$ cat src/rtl/sram_arbiter.sv
// Two-requester arbiter in front of a single-port SRAM controller.
// Optional macro SRAM_ARB_FIXED_PRIO_EN: port 0 always wins simultaneous requests.
module sram_arbiter #(
   parameter int ADDR_W = 21
) (
   input  logic              clk,
   input  logic              reset,
   input  logic              r0_req,
   input  logic              r1_req,
   input  logic              r0_we,
   input  logic              r1_we,
   input  logic [ADDR_W-1:0] r0_addr,
   input  logic [ADDR_W-1:0] r1_addr,
   input  logic signed [15:0] r0_wdata,
   input  logic signed [15:0] r1_wdata,
   output logic              r0_ack,
   output logic              r1_ack,
   output logic [15:0]       rdata,
   output logic              busy,
   output logic [ADDR_W-1:0] sram_addr,
   output logic [15:0]       sram_din,
   output logic              sram_wr,
   output logic              sram_rd,
   input  logic              sram_ready,
   input  logic [15:0]       sram_dout,
   output logic [1:0]        dbg_state_o
);

   typedef enum logic [1:0] {
      IDLE      = 2'd0,
      ISSUE     = 2'd1,
      WAIT_BUSY = 2'd2,
      WAIT_DONE = 2'd3
   } state_t;

   state_t              state_q, state_d;
   logic                gnt_q;
   logic                we_q;
   logic [ADDR_W-1:0]   addr_q;
   logic [15:0]         din_q;
   logic [15:0]         rdata_q;
   logic                ack0_q, ack1_q;
   logic                start, done, sel;

`ifdef SRAM_ARB_FIXED_PRIO_EN
   always_comb begin
      sel = ~r0_req;
   end
`else
   logic last_q;

   // Round-robin: on a tie the port not granted last wins.
   always_comb begin
      sel = (r0_req & r1_req) ? ~last_q : ~r0_req;
   end

   always_ff @(posedge clk or posedge reset) begin
      if (reset) begin
         last_q <= 1'b1;
      end else if (start) begin
         last_q <= sel;
      end
   end
`endif

   always_comb begin
      state_d = state_q;
      start   = 1'b0;
      done    = 1'b0;
      case (state_q)
         IDLE: begin
            if (sram_ready && (r0_req || r1_req)) begin
               start   = 1'b1;
               state_d = ISSUE;
            end
         end
         ISSUE:     state_d = WAIT_BUSY;
         WAIT_BUSY: if (!sram_ready) state_d = WAIT_DONE;
         WAIT_DONE: begin
            if (sram_ready) begin
               done    = 1'b1;
               state_d = IDLE;
            end
         end
         default:   state_d = IDLE;
      endcase
   end

   always_ff @(posedge clk or posedge reset) begin
      if (reset) begin
         state_q <= IDLE;
         gnt_q   <= 1'b0;
         we_q    <= 1'b0;
         addr_q  <= '0;
         din_q   <= '0;
         rdata_q <= '0;
         ack0_q  <= 1'b0;
         ack1_q  <= 1'b0;
      end else begin
         state_q <= state_d;
         ack0_q  <= done & ~gnt_q;
         ack1_q  <= done & gnt_q;
         if (start) begin
            gnt_q  <= sel;
            we_q   <= sel ? r1_we : r0_we;
            addr_q <= sel ? r1_addr : r0_addr;
            din_q  <= sel ? r1_wdata : r0_wdata;
         end
         // rdata only changes when a read completes.
         if (done && !we_q) begin
            rdata_q <= sram_dout;
         end
      end
   end

   assign sram_wr     = (state_q == ISSUE) &  we_q;
   assign sram_rd     = (state_q == ISSUE) & ~we_q;
   assign busy        = (state_q != IDLE);
   assign sram_addr   = addr_q;
   assign sram_din    = din_q;
   assign rdata       = rdata_q;
   assign r0_ack      = ack0_q;
   assign r1_ack      = ack1_q;
   assign dbg_state_o = state_q;

endmodule

$ cat config.mk
export PLATFORM = asap7
export DESIGN_NAME = sram_arbiter
export DESIGN_NICKNAME = d
export VERILOG_FILES = /design/src/rtl/sram_arbiter.sv
export SDC_FILE = /design/constraint.sdc
export NUM_CORES = 1
export LEC_CHECK = 0
export BUFFER_PORTS_ARGS = -buffer_cell BUFx2_ASAP7_75t_R
export CORE_ASPECT_RATIO = 1.25
export CORE_MARGIN = 2
export CORE_UTILIZATION = 45
export CORNER = TC
export DETAILED_ROUTE_END_ITERATION = 12
export PLACE_DENSITY = 0.86
export RECOVER_POWER = 25
export SYNTH_ARGS = -nofsm -noshare
export SYNTH_HDL_FRONTEND = slang
export SYNTH_SLANG_ARGS = --single-unit
$ cat constraint.sdc
# times in ps, capacitances in fF
create_clock -name clk -period 291 [get_ports clk]
set_input_delay 14.55 -clock clk [delete_from_list [all_inputs] [get_ports clk]]
set_output_delay 14.55 -clock clk [all_outputs]
set_load 2 [all_outputs]
# == After elaboration in Yosys (flattened, before gate mapping) ==
# Cells that the tools add are included.
# word_totals
output_inout_bits,60
wordCells,43
reg_bits,60
# op_classes
n_eq_ne,6
reduce_logical,7
n_bitwise,9
n_mux,12
# ops
cell,n
$mux W21,1
$mux W16,1
$pmux W2 S4,1
$mux W1,6
$mux W2,3
$ne A2 B2 Y1 const B,3
$and A1 B1 Y1,5
$eq A2 B2 Y1 const B,2
$not A1 Y1,4
$reduce_and A3 Y1,1
$eq A2 B1 Y1 const B,1
$logic_and A1 B1 Y1,2
$logic_not A2 Y1,1
$reduce_bool A2 Y1,1
$logic_not A1 Y1,1
$logic_or A1 B1 Y1,1

# == Depth between registers and ports, before layout ==
# depth
depth_word,4
depth_mapped,5

# == Worst setup path after synthesis ==
# Ideal clock, no wire load.
# synth_path
kind,reg2reg
from,"register state_q[1], in the netlist dbg_state_o[1]"
to,register gnt_q
t_arrival_ps,199.7
setup_ps,24.8
path_buffers,2
stages_incl_launch_ff,6
synth_period_minus_slack_ps,224.5
path_slack_ps,66.5
cell_sequence,DFFASRHQNx1 OA211x2 BUFx6f BUFx6f AND4x1 AOI21x1
# synth_between
elab_chain_cells,2
# synth_lines
element,line_no,rtl
start: declaration,36,"state_t state_q, state_d;"
start signal: assignment,100,state_q <= state_d;
$logic_not A2 Y1,70,case (state_q)
$mux W1,70,
end signal: assignment,104,gnt_q <= sel;
end: declaration,37,logic gnt_q;
# No other way between the ends.
# A chain may end at the register's enable or synchronous reset.

# == Worst setup path in the final report ==
# layout_path
from,register we_q
to,output port sram_wr
# layout_between
elab_chain_cells,1
# layout_lines
element,line_no,rtl
start: declaration,38,logic we_q;
start signal: assignment,105,we_q <= sel ? r1_we : r0_we;
$and A1 B1 Y1,116,assign sram_wr = (state_q == ISSUE) & we_q;
end: declaration,22,"output logic sram_wr,"
# No other way between the ends.

==> results by group <==
Timing
  – Unrepaired setup endpoints after global routing: false
  – F_max: ~3700 MHz
  – Fin crit period: 271 ps
  – Setup Total Neg Slack: 0 ps
  – Max Slew Vio Count: 0
  – Final Hold Vio Count: 0
  – Final Skew: 3.14 ps
  – Setup-failing EPs final: 0
  – Worst slew pin tran: approximately 180 ps
  – Fin worst setup slack: ~20 ps
  – Tcrit/Tclk final: 93.0%
  – Worst slew margin: between 40% and 50%

Logic synthesis
  – Post-Syn Area per Cell: 0.146 µm²
  – Post-synth cell types: 24
  – Cells after Synth: roughly 360
  – Main combinational cell family by area after synthesis: compound AO/OA/AOI/OAI gates
  – XOR/XNOR Fraction of Synth Area: 0%
  – FF+latch count, synth: 60
  – Compound-Gate Fraction of Synth Area: between 30 and 40%
  – Synth Warn #: 1
  – Adder-cell area share of the yosys netlist: 0%
  – Post-synthesis sequential area ratio: between 40% and 50%
  – Simple-Gate Fraction of Synth Area: around an eighth
  – Syn Std Cell Area: around 52 µm²

Setup path
  – Required @ worst endpoint: around 280 ps
  – Setup CP Type: register to primary output
  – Crit. End Element: primary output
  – Worst Path Max Fanout: 18
  – Worst path arrival time: between 200 and 300 ps
  – Crit start category: register

Cells and area
  – Ant diodes: 0
  – Fillers: 573
  – Layout Nets: between 700 and 800
  – Core Util, Final: between 60% and 70%
  – P&R area growth vs syn: 42.7%
  – Layout cell share with drive strength beyond 1: ~56%

Floorplanning
  – I/O Pins: 157
  – Starting Density: 46.2%
  – Die height: roughly 16 µm
  – Core area: between 100 and 150 µm²
  – Die X: approximately 14 µm
  – Die Area: about 220 µm²
  – # rows: between 40 and 50

Placement
  – Routability-driven placement congestion ratio: around 0.57
  – Port Buf Inserts: ~160
  – HPWL Detailed: around 1.1 mm
  – Worst slack, placed: slightly below 50 ps

GRT
  – First-pass GRT wire length: 2.33 mm
  – Total congestion overflow: 0
  – Vias in the first global route: ~4500
  – Total GRT Usage: about 8.3%
  – Largest net degree at the start of global routing: 40

Clock tree
  – H-tree depth: 3
  – CTS tree: built
  – Later-pin clock latency in the skew report: between 60 and 70 ps
  – Longest Clk Path Bufs: 2
  – Clock-pin slew on the worst setup and hold paths: 20 ps
  – CTS Buf Count: 9
  – # resized after CTS: 0
  – Clock sinks: 60
  – Root buf cell: BUFx4

Route
  – Post-route ant nets: 0
  – DRC Markers: 0
  – Detail-routed via count per cell: approximately 6.4
  – DRT iter0 DRCs: ~120
  – Vias: 4700
  – Total Wirelength: between 1.5 and 2 mm
  – TritonRoute pass-1 iters: 4
  – WL/cell: a little over 2 µm

Power
  – Total power per unit cell area: just over 20000 nW/µm²
  – Peak VDD IR: ~5800 µV
  – Pleak: roughly 50 nW

Run status
  – Status: completed

Job
  – Max Cap Viol: 0

Min path
  – HP Class: input pin to register
-- flip-flops by register name, indices dropped and copies added (netlist names) --
signal / cells
last_q: 1
we_q: 1
gnt_q: 1
r0_ack: 1
dbg_state_o: 2
sram_din: 16
sram_addr: 21
r1_ack: 1
rdata: 16
-- cell families (layout without fill, tap and decap cells) --
group                  count (synthesis)  count (layout)
buffers and inverters                 98             325
other                                  1              60
flip-flops                            60              60
AND/OR/NAND/NOR                       66              66
AO/OA/AOI/OAI                        134             134
-- metal layers --
metal  share of wire (%)  routed length [µm]  track usage [%]  vias up
M1                     -                   -                -     1749
M2                    30                 457             15.0     2467
M3                    49                 747             17.2      383
M4                    13                 193             4.04      101
M5                   7.9                 120             4.27        0
M6                     0                   0                0        0
M7                     0                   0                0        -
-- cell usage in the layout, fill, tap and decap left out, drive strengths merged --
| master | count |
|---|---|
| OR5 | 16 |
| NAND2 | 3 |
| AND2 | 2 |
| AOI21 | 2 |
| BUF | 261 |
| TIEHI | 60 |
| AND4 | 2 |
| INV | 64 |
| OA21 | 54 |
| AND3 | 40 |
| DFFASRHQN | 60 |
| OA31 | 38 |
| OR3 | 1 |
| OA211 | 1 |
| AO21 | 38 |
| NOR2 | 2 |
| OAI21 | 1 |
-- critical path: stages (launching register included) --
cell and delay (ps):
DFFASRHQNx1 68, INVx1 63, AND3x1 41, BUFx2 22
-- area by class of cell --
type	count	area, µm²	share of cell area [%]
clock buffer	14	1.75	2.34
clock inverter	2	0.160	0.214
inverter	62	2.76	3.68
multi-input combinational	200	24.0	32.0
sequential	60	22.7	30.4
tap	88	2.57	3.43
tie	60	2.62	3.51
timing repair buffer	247	18.3	24.4
-- worst paths after layout --
check	start	end	slack, ps	cells past startpoint
worst min-delay path	sram_dout[15]	rdata[15]	3	3
worst min register to register	last_q	last_q	65	1
max in group asynchronous	reset	rdata[1]	138	5
worst max register to register	last_q	sram_din[6]	27	4
min in group asynchronous	reset	rdata[9]	26	4
worst max-delay path	we_q	sram_wr	20	3
-- repair_timing --
item,CTS,global route
setup buffers,0,0
hold buffers,78,0
setup endpoints to repair,0,0
endpoints found under the hold margin,57,0
-- synth_stat cells --
master       number  area share [%]
INVx1            60             5.0
NAND2x2           1            0.28
DFFASRHQNx1      60              43
AND4x1            1            0.19
TIEHIx1           1           0.083
OR3x1             1            0.17
NAND2x1           2            0.33
BUFx2            25             3.5
OAI21x1           1            0.22
AND3x1           40             6.7
INVx2             1            0.11
BUFx3             8             1.3
OA211x2           1            0.22
OR5x1            16             3.6
AO21x1           38             6.3
AOI21x1           2            0.44
BUFx4f            1            0.22
AND2x2            2            0.33
INVx3             1            0.14
OA21x2           54              11
BUFx6f            2            0.56
OA31x2           38              16
NOR2x1            2            0.33
AND4x2            1            0.22
-- metrics by stage --
step	total power (W)	cells	hold WS, ps	instance area, µm²
finish	0.00151	733	2.94	74.8
global placement	0.00120	639	37.3	67.3
floorplan	0.00101	418	39.7	55.0
global route	0.00157	733	0.772	74.8
detailed placement	0.00121	639	37.5	67.3
CTS	0.00151	733	1.22	74.9
-- report_power, final --
part           switching [W]  internal [W]  total (W)
Sequential         0.0000395      0.000429   0.000469
Clock              0.0000865      0.000113   0.000199
Combinational       0.000391      0.000450   0.000841
No activity file was read; power rests on OpenSTA's default activity.
